<file path="config.mk">
export PLATFORM = asap7
export DESIGN_NAME = nios_hello_pio_out
export DESIGN_NICKNAME = d
export VERILOG_FILES = /design/src/rtl/nios_hello_pio_out.sv
export SDC_FILE = /design/constraint.sdc
export NUM_CORES = 1
export LEC_CHECK = 0
export BUFFER_PORTS_ARGS = -buffer_cell BUFx2_ASAP7_75t_R
export CORE_MARGIN = 2
export CORE_UTILIZATION = 45
export CORNER = TC
export CTS_CLUSTER_DIAMETER = 10
export CTS_CLUSTER_SIZE = 12
export DETAILED_ROUTE_END_ITERATION = 8
export HOLD_SLACK_MARGIN = 3.0
export PLACE_DENSITY = 0.73
export SLEW_MARGIN = 25
export SYNTH_ARGS = -nofsm -noshare
export SYNTH_HDL_FRONTEND = slang
export SYNTH_SLANG_ARGS = --single-unit
</file>
<file path="constraint.sdc">
# times in ps, capacitances in fF
create_clock -name clk -period 650 [get_ports clk]
set_input_delay 130 -clock clk [delete_from_list [all_inputs] [get_ports clk]]
set_output_delay 130 -clock clk [all_outputs]
set_load 1 [all_outputs]
</file>
<file path="src/rtl/nios_hello_pio_out.sv">
// nios_hello_pio_out: Avalon-MM output PIO with a one-shot pulse register driving out_port.
// Define NIOS_HELLO_PIO_OUT_BIT_SETCLR_EN to enable atomic bit set (addr2) / clear (addr3).
module nios_hello_pio_out #(
  parameter int                    DATA_WIDTH   = 6,
  parameter logic [DATA_WIDTH-1:0] RESET_VALUE  = '0,
  parameter int                    PULSE_CYCLES = 50000
) (
  input  logic                  clk,
  input  logic                  reset,
  input  logic [1:0]            address,
  input  logic                  chipselect,
  input  logic                  write_n,
  input  logic [31:0]           writedata,
  output logic [31:0]           readdata,
  output logic [DATA_WIDTH-1:0] out_port
);
  localparam int CW = $clog2(PULSE_CYCLES + 1);
  localparam logic [CW-1:0] RELOAD = CW'(PULSE_CYCLES - 1);
  logic [DATA_WIDTH-1:0] r_data, r_mask, w_wd, w_rd;
  logic [CW-1:0]         r_cnt;
  logic [31:0]           r_rd;
  logic                  w_wr, w_pulse_wr, w_expired, w_unused;
  assign w_wr       = chipselect & ~write_n;
  assign w_wd       = writedata[DATA_WIDTH-1:0];
  assign w_pulse_wr = w_wr && address == 2'd1 && |w_wd;
  assign w_expired  = r_cnt == '0;
  assign w_rd       = address == 2'd0 ? r_data : address == 2'd1 ? r_mask : '0;
  assign w_unused   = &{1'b0, writedata};
  always_ff @(posedge clk or posedge reset)
    if (reset) r_data <= RESET_VALUE;
    else if (w_wr && address == 2'd0) r_data <= w_wd;
`ifdef NIOS_HELLO_PIO_OUT_BIT_SETCLR_EN
    else if (w_wr && address == 2'd2) r_data <= r_data | w_wd;
    else if (w_wr && address == 2'd3) r_data <= r_data & ~w_wd;
`endif
  // A write landing on the expiry edge replaces the dying mask instead of extending it.
  always_ff @(posedge clk or posedge reset)
    if (reset) begin
      r_mask <= '0;
      r_cnt  <= '0;
    end else if (w_pulse_wr) begin
      r_mask <= w_expired ? w_wd : r_mask | w_wd;
      r_cnt  <= RELOAD;
    end else if (|r_mask) begin
      r_mask <= w_expired ? '0 : r_mask;
      r_cnt  <= w_expired ? r_cnt : r_cnt - 1'b1;
    end
  always_ff @(posedge clk or posedge reset)
    if (reset) r_rd <= '0;
    else r_rd <= 32'(w_rd);
  assign readdata = r_rd;
  assign out_port = r_data | r_mask;
endmodule

</file>
==> results of run 1 <==
[per-stage QoR]
step	instance area, um^2	util
6_report	32.9	0.553
5_1_grt	32.9	0.553
4_1_cts	32.9	0.553
3_5_place_dp	32.2	0.540
3_3_place_gp	32.2	0.540
2_1_floorplan	31.0	-
[logic make-up (layout without fill, tap and decap cells)]
logic type,Yosys count,count (layout)
AOI/OAI and AO/OA,28,28
xor gates and xnor gates,10,10
buffers and inverters,54,55
DFF,34,34
other,2,60
and+or+nand+nor,76,76
[worst max-delay path: cells and delay by family, from the launching register on]
kind | cells | cell delay (ps)
buffers and inverters | 1 | 23
AND/OR/NAND/NOR | 1 | 23
flip-flops | 1 | 84
[report_power, final]
group / internal [uW] / total, uW / leakage [uW] / switching (uW)
clock network: 20.7 / 41.1 / 0.000955 / 20.4
logic: 27.7 / 50.1 / 0.0139 / 22.4
registers: 70.4 / 87.0 / 0.00614 / 16.6
[layout make-up]
class / instances / area (um^2) / area share
multi-input cells: 114 / 12.2 / 0.370
well taps: 56 / 1.63 / 0.0496
repair buffers: 24 / 1.76 / 0.0536
clock buffers: 7 / 0.773 / 0.0235
inverters: 24 / 1.06 / 0.0323
flip-flops and latches: 34 / 12.9 / 0.391
tie cells: 60 / 2.62 / 0.0797
[state kept, by name, indices dropped and copies added, names as in the netlist]
signal,flops
r_cnt,16
r_data,6
r_mask,6
readdata,6
[cells in the mapped netlist (4+ instances only)]
master	number	area share
DFFASRHQNx1	34	0.45
NAND2x1	31	0.095
BUFx2	28	0.072
INVx1	23	0.035
AO21x1	11	0.034
AND4x1	8	0.029
NOR2x1	8	0.025
OA21x2	7	0.025
AND2x2	6	0.018
OA211x2	6	0.025
OR3x1	6	0.018
XOR2x2	5	0.028
AND3x1	4	0.012
OR4x1	4	0.014
XNOR2x2	4	0.023
[layer usage]
| layer | global-route usage | routed length (um) | up-vias |
|---|---|---|---|
| M3 | 0.0857 | 240 | 89 |
| M7 | 0 | 0 | - |
| M4 | 0.0169 | 42 | 36 |
| M6 | 0 | 0 | 0 |
| M2 | 0.0915 | 200 | 996 |
| M5 | 0.0247 | 38 | 0 |
| M1 | - | - | 694 |
[worst max path at each step]
stage                  from           to  cells past startpoint
2_1_floorplan  writedata[0]    r_cnt[12]                      6
3_3_place_gp   writedata[0]    r_cnt[11]                      6
3_5_place_dp   writedata[0]    r_cnt[11]                      6
4_1_cts           r_mask[0]  out_port[0]                      2
5_1_grt           r_mask[0]  out_port[0]                      2
6_report          r_mask[0]  out_port[0]                      2
==> qor.yml, run 1 <==
status:
  outcome: "finished, final reports clean"
cts:
  cts_tree: "done"
  cts.root.buffer_cell: "BUFx2"
  post-cts-setup-buffers: 0
  cts_resized: 0
  clk_pin_slew_worst_paths_ps: 33
  cts_sinks: 34
  htree_levels: 2
  numCtsBuffers: 5
  hold_buffers: 0
  clkLatencyLatePin_ps: 52
  clk_path_buf_depth: 2
cells_and_area:
  fin_nets: 301
  n_fill_cell: 322
  drive_gt1_frac: 0.255
  layout_common_cells: "34 x DFFASRHQNx1, 34 x TIEHIx1, 31 x NAND2x1"
  syn_to_final_growth_pct: 15.5
  final_cells: 319
  n_antenna_cell: 0
timing:
  max_slew_margin: 0.667
  fin_skew_ps: 4.98
  fmax_ghz: 3.21
  setup-tns-final_ps: 0
  final-hold-violation-count: 0
  holdWs_ps: 62.4
  drv_slew: 0
  setup_viol_count_final: 0
  timing.final.ws_setup_ps: 338
  fin_crit_sh: 0.480
  worstMarginPinSlew_ps: 107
  rsz0062_at_grt: "false"
  post-route-min-period_ps: 312
yosys:
  ys.flop_type: "DFFASRHQNx1"
  synthAdderAreaFrac: 0
  synth_compound_area_frac: 0.105
  synth_comb_area_leader: "simple AND/OR/NAND/NOR gates"
  ys_seq_elements: 34
  yosys.area_share.simple: 0.265
  synth_area_per_cell_um2: 0.140
  synth_xor_area_frac: 0.0568
  seq_area_frac_synth: 0.452
  syn_area_um2: 28.5
  ys_warn_count: 1
  async_reset_ff_frac: 1.00
  yosysUniqueCellTypes: 32
  synth_cells: 204
setup_path:
  cp-start-kind: "flop"
  r2r_slack_ps: 352
  slowest_delay_ps: 84
  crit_type: "flop to output port"
  crit_arrival_ps: 182
  r2r_start: "r_cnt[1]"
  worst-r2r-cell-count: 5
  end_kind: "output port"
  cp.required_ps: 520
  timing.rr.end: "r_cnt[2]"
  path_cells: "NAND2x1 -> BUFx2"
  cp_max_fo: 4
  slowest_stage: "DFFASRHQNx1"
floorplan:
  die_w_um: 12.0
  coreArea_um2: 59.6
  rows: 28
  dieArea_um2: 143
  fp.dieH_um: 12.0
  io_pins: 76
  start_util: 0.478
placement:
  gp_routability_congestion: 0.531
  dp_cells: 312
  place_ws_ps: 296
  port_buffers: 23
  dpl.hpwl_um: 408
run:
  max_cap_viol_count: 0
drt:
  wl_per_cell_um: 1.63
  routed_wl_um: 521
  drt_iter0_drc: 90
  drcViolationCount: 0
  drtAntennaViolNets: 0
  vias_per_cell: 5.69
  dr.pass1.iters: 2
  vias: 1815
global_route:
  grt_max_degree: 35
  grt_pass1_vias: 1697
  track_usage: 0.0445
  grt.overflow.total: 0
  grt_pass1_wl_um: 800
hold_path:
  hold_class: "flop to flop"
  holdPathStages: 1
  hold_end: "r_cnt[15]"
  worstHoldStart: "r_cnt[15]"
power:
  ir_drop_uv: 1350
  finalPower_uw: 178
  p_per_area_mw_per_mm2: 5410
  p_leak_uw: 0.0210
(Power assumes the default switching activity.)
==> run 2, diff against run 1 <==
==> constraint.sdc (replaced) <==
# times in ps, capacitances in fF
create_clock -name clk -period 310 [get_ports clk]
set_input_delay 62 -clock clk [delete_from_list [all_inputs] [get_ports clk]]
set_output_delay 62 -clock clk [all_outputs]
set_load 1 [all_outputs]
==> run 2 against run 1 <==
Effect of this change:
- combinational power up 130%
- via count up 2.5%
- routed wire length down 2.1%
- final area up 2.5%
- worst setup slack worse by 320 ps
- clock skew up 1.5 ps
- register-to-register slack worse by 330 ps
- count of clock-buffer cells in the layout up 1
- critical endpoint is now r_cnt[11]
- largest power group unchanged
==> qor.yml, run 2 (synthesis gave the netlist of run 1 again) <==
setup_path:
  cp.required_ps: 343  # -177 ps
  cp_max_fo: 6  # +2
  crit_type: "flop to flop"
  worst-r2r-cell-count: 5  # unchanged
  cpMostUsedCell: "AND5x2"
  crit_buf_inv: 0  # -1
  cp-start-kind: "flop"
  cp.depth: 5  # +3
  path_cells: "AND5x2 -> OA31x2 -> AND5x2 -> AO21x1 -> AND3x2"
  end_kind: "flop"
  crit_arrival_ps: 321  # +139 ps
  slowest_delay_ps: 79  # -5 ps
  crit_family: "simple AND/OR/NAND/NOR gates"
  slowest_stage: "DFFASRHQNx1"
drt:
  wl_per_cell_um: 1.55  # -5.1%
  vias: 1860  # +2.5%
  routed_wl_um: 510  # -2.1%
  vias_per_cell: 5.65  # -0.64%
  m2_length_um: 196  # -2.0%
  dr.pass1.iters: 3  # +1
  route.m4.wl_um: 43  # +2.4%
  drtAntennaViolNets: 0  # unchanged
  drcViolationCount: 0  # unchanged
  drt_iter0_drc: 89  # -1.1%
  m3_wirelength_um: 236  # -1.7%
global_route:
  track_usage: 0.0441  # -0.000451
  grt_pass1_vias: 1599  # -5.8%
  grt_pass1_wl_um: 786  # -1.8%
  grt_max_degree: 35  # unchanged
  grt.overflow.total: 0  # unchanged
timing:
  drv_slew: 0  # unchanged
  max_slew_margin: 0.663  # -0.00312
  fin_skew_ps: 6.43  # +1.45 ps
  setup-tns-final_ps: 0  # unchanged
  worstMarginPinSlew_ps: 108  # +0.997 ps
  fin_crit_sh: 0.926
  final-hold-violation-count: 0  # unchanged
  fmax_ghz: 3.48
  post-route-min-period_ps: 287
  setup_viol_count_final: 0  # unchanged
  rsz0062_at_grt: "false"
placement:
  dp_cells: 321  # +2.9%
  dpl.hpwl_um: 404  # -0.88%
  gp_routability_congestion: 0.528  # -0.64%
  port_buffers: 23  # unchanged
cts:
  clkLatencyLatePin_ps: 53  # about the same
  cts_sinks: 34  # unchanged
  hold_buffers: 0  # unchanged
  post-cts-setup-buffers: 0  # unchanged
  clk_pin_slew_worst_paths_ps: 34  # about the same
  numCtsBuffers: 5  # unchanged
  htree_levels: 2  # unchanged
  cts_tree: "done"
  clk_path_buf_depth: 2  # unchanged
  cts.root.buffer_cell: "BUFx2"
  cts_resized: 0  # unchanged
cells_and_area:
  drive_gt1_frac: 0.282  # +0.0273
  fin_nets: 310  # +3.0%
  top_register: "r_cnt"
  layout_common_cells: "34 x DFFASRHQNx1, 34 x TIEHIx1, 31 x NAND2x1"
  syn_to_final_growth_pct: 18.5
  n_antenna_cell: 0  # unchanged
  final_cells: 329  # +3.1%
  largest_register_ffs: 16  # unchanged
run:
  max_cap_viol_count: 0  # unchanged
floorplan:
  rows: 28  # unchanged
  start_util: 0.478  # unchanged
  fp.dieH_um: 12.0  # unchanged
  coreArea_um2: 59.6  # unchanged
  dieArea_um2: 143  # unchanged
  io_pins: 76  # unchanged
  die_w_um: 12.0  # unchanged
hold_path:
  hold_class: "input port to flop"
  holdPathStages: 2  # +1
status:
  outcome: "finished, final reports clean"
power:
  ir_drop_uv: 2660  # +97%
  p_leak_uw: 0.0224  # +6.4%
  p_per_area_mw_per_mm2: 11200  # +110%
[run 2: worst paths after layout]
| path | startpoint | to | slack [ps] |
|---|---|---|---|
| worst min-delay path | writedata[5] | r_mask[5] | 27 |
| worst min register to register | r_cnt[15] | r_cnt[15] | 62 |
| min in group asynchronous | reset | readdata[3] | 38 |
| worst max register to register | r_cnt[3] | r_cnt[11] | 23 |
| worst max-delay path | r_cnt[3] | r_cnt[11] | 23 |
| max in group asynchronous | reset | r_cnt[12] | 236 |
[run 2: layout make-up]
type | count | area, um^2
fillers | 312 | 25.8
multi-input cells | 114 | 12.2
inverters | 24 | 1.06
tie cells | 60 | 2.62
clock buffers | 8 | 0.816
well taps | 56 | 1.63
repair buffers | 33 | 2.55
flip-flops and latches | 34 | 12.9
[run 2: per-layer routing]
layer,vias to the layer above,track usage,share of wire
M1,714,-,-
M2,1019,0.0943,0.38
M3,93,0.0809,0.46
M4,34,0.0197,0.084
M5,0,0.0223,0.069
M6,0,0,0
M7,-,0,0
[run 2: metrics by stage]
stage	hold slack, ps	power [uW]	instance area (um^2)	util	worst slack, ps
after detailed placement	63.2	296	33.0	0.553	30.1
final	26.9	379	33.8	0.567	22.9
after CTS	25.9	381	33.8	0.567	23.4
after global placement	63.2	295	33.0	0.553	32.8
after global routing	23.4	393	33.8	0.567	19.8
after floorplan	59.6	276	31.0	-	42.3
[run 2: report_power, final]
| group | leakage, uW | internal (uW) | switching, uW | total [uW] |
|---|---|---|---|---|
| clock | 0.000955 | 43.7 | 42.6 | 86.3 |
| combinational | 0.0153 | 63.3 | 52.5 | 116 |
| sequential | 0.00614 | 148 | 29.5 | 177 |
| total | 0.0224 | 254 | 125 | 379 |
==> run 3, diff against run 2 <==
--- a/config.mk
+++ b/config.mk
@@ -6,6 +6,7 @@
 export NUM_CORES = 1
 export LEC_CHECK = 0
 export BUFFER_PORTS_ARGS = -buffer_cell BUFx2_ASAP7_75t_R
+export CORE_ASPECT_RATIO = 1.5
 export CORE_MARGIN = 2
 export CORE_UTILIZATION = 45
 export CORNER = TC
@@ -14,7 +15,7 @@
 export DETAILED_ROUTE_END_ITERATION = 8
 export HOLD_SLACK_MARGIN = 3.0
 export PLACE_DENSITY = 0.73
-export SLEW_MARGIN = 25
+export SLEW_MARGIN = 20
 export SYNTH_ARGS = -nofsm -noshare
 export SYNTH_HDL_FRONTEND = slang
 export SYNTH_SLANG_ARGS = --single-unit
==> run 3 against run 2 <==
Effect of this change:
- critical path depth stayed put
- power decreased by 0.63%
- maximum frequency grew 0.80%
- worst setup slack better by 2.3 ps
- via count decreased by 5.6%
- die area rose by 0.92%
- sequential share of layout area shrank 0.26 points
- sequential cell count stayed put
- register-to-register slack better by 2 ps
- core utilization fell by 0.66 points
- first-iteration DRC count is 55% lower
==> qor.yml, run 3 (synthesis gave the netlist of run 1 again) <==
cells_and_area:
  layout_common_cells: "34 x DFFASRHQNx1, 34 x TIEHIx1, 31 x NAND2x1"
  drive_gt1_frac: 0.277  # -0.00530
  largest_register_ffs: 16  # unchanged
  fin_area_um2: 34.0  # +0.69%
  n_antenna_cell: 0  # unchanged
  syn_to_final_growth_pct: 19.3
  top_register: "r_cnt"
  fin_nets: 308  # -0.65%
drt:
  wl_per_cell_um: 1.48  # -4.7%
  routed_wl_um: 504  # -1.2%
  drtAntennaViolNets: 0  # unchanged
  vias: 1756  # -5.6%
  drt_iter0_drc: 40  # -55%
  route.m4.wl_um: 43  # unchanged
  drcViolationCount: 0  # unchanged
  vias_per_cell: 5.15  # -8.9%
  m2_length_um: 188  # -4.1%
  dr.pass1.iters: 2  # -1
  m3_wirelength_um: 249  # +5.5%
floorplan:
  rows: 35  # +25%
  die_w_um: 10.5  # -12%
  dieArea_um2: 144  # +0.92%
  io_pins: 76  # unchanged
  fp.dieH_um: 13.7  # +15%
  coreArea_um2: 60.7  # +1.9%
  start_util: 0.469  # -0.00884
timing:
  fmax_ghz: 3.51  # +0.80%
  final-hold-violation-count: 0  # unchanged
  setup-tns-final_ps: 0  # unchanged
  post-route-min-period_ps: 285  # -2.28 ps
  timing.final.ws_setup_ps: 25.2  # +2.28 ps
  drv_slew: 0  # unchanged
  fin_crit_sh: 0.919  # -0.00735
  max_slew_margin: 0.659  # -0.00404
  setup_viol_count_final: 0  # unchanged
  rsz0062_at_grt: "false"
  fin_skew_ps: 5.14  # -1.29 ps
  worstMarginPinSlew_ps: 109  # +1.29 ps
  holdWs_ps: 28.8  # +1.87 ps
global_route:
  track_usage: 0.0434  # -0.000655
  grt.overflow.total: 0  # unchanged
  grt_max_degree: 35  # unchanged
  grt_pass1_wl_um: 832  # +5.9%
  grt_pass1_vias: 1732  # +8.3%
cts:
  clk_path_buf_depth: 2  # unchanged
  cts.root.buffer_cell: "BUFx2"
  clkLatencyLatePin_ps: 51  # -2 ps
  cts_tree: "done"
  clk_pin_slew_worst_paths_ps: 31  # -3 ps
  cts_sinks: 34  # unchanged
  cts_resized: 0  # unchanged
  numCtsBuffers: 5  # unchanged
  post-cts-setup-buffers: 0  # unchanged
  htree_levels: 2  # unchanged
  hold_buffers: 0  # unchanged
power:
  seqPwrFrac: 0.478  # +0.011
  p_leak_uw: 0.0221  # -1.1%
  finalPower_uw: 377  # -0.63%
  ir_drop_uv: 2020  # -24%
  p_per_area_mw_per_mm2: 11100  # -1.3%
  intPower_uw: 253  # -0.63%
  swShare: 0.329  # about the same
  power_frac_comb: 0.295  # -0.011
  switching_power_uw: 124  # -0.62%
  clkPwrFrac: 0.227  # about the same
setup_path:
  crit_arrival_ps: 319  # about the same
  slowest_stage: "DFFASRHQNx1"
  cp_max_fo: 6  # unchanged
  r2r_slack_ps: 25  # +2 ps
  cpMostUsedCell: "AND5x2"
  end_kind: "flop"
  cp-start-kind: "flop"
  cp.required_ps: 345  # about the same
  slowest_delay_ps: 79  # about the same
  path_cells: "AND5x2 -> OA31x2 -> AND5x2 -> AO21x1 -> AND3x2"
  crit_type: "flop to flop"
status:
  outcome: "finished, final reports clean"
placement:
  place_ws_ps: 30.9  # +0.802 ps
  dpl.hpwl_um: 402  # -0.40%
  gp_routability_congestion: 0.494  # -6.3%
  port_buffers: 23  # unchanged
  post_dp_cell_area_um2: 33.2  # +0.71%
hold_path:
  hold_class: "input port to flop"
run:
  max_cap_viol_count: 0  # unchanged
-- run 3: cell types whose count changed in the layout (fill, tap and decap cells not counted), sizes merged --
cell / before / now
BUF: 41 / 39
-- run 3: cell type report --
class                           instances  area (um^2)
Inverter                               24         1.06
Sequential cell                        34         12.9
Timing Repair Buffer                   31         2.38
Fill cell                             371         26.7
Tie cell                               60         2.62
Multi-Input combinational cell        114         12.2
Tap cell                               70         2.04
Clock buffer                            8        0.816
-- run 3: path summary, 6_finish.rpt --
check,startpoint,end,cells past startpoint
min reg2reg,r_cnt[15],r_cnt[15],1
max,r_cnt[2],r_cnt[11],5
max in group asynchronous,reset,r_data[4],3
min,writedata[5],r_mask[5],2
max reg2reg,r_cnt[2],r_cnt[11],5
min in group asynchronous,reset,r_data[2],3
-- run 3: power groups by stage --
stage / Combinational, uW / Sequential (uW) / Clock, uW
2_1_floorplan: 94.6 / 182 / 0
3_3_place_gp: 110 / 183 / 0
3_5_place_dp: 111 / 184 / 0
4_1_cts: 112 / 180 / 86.2
5_1_grt: 119 / 182 / 90.6
6_report: 111 / 180 / 85.3
-- run 3: routing by layer --
layer  share of wire  GRT usage  vias to the layer above
M1                 -          -                      710
M2              0.37     0.0856                      945
M3              0.49     0.0881                       77
M4             0.085     0.0187                       24
M5             0.046     0.0195                        0
M6                 0          0                        0
M7                 0          0                        -
-- run 3: critical path, delay by kind of cell (launching register included) --
| kind | cells | cell delay [ps] |
|---|---|---|
| simple gates | 3 | 126 |
| flops | 1 | 79 |
| compound gates | 2 | 62 |
-- run 3: stage by stage --
stage | instances | util
after global routing | 341 | 0.560
final | 341 | 0.560
after floorplan | 262 | -
after global placement | 333 | 0.546
after detailed placement | 333 | 0.546
after CTS | 341 | 0.560
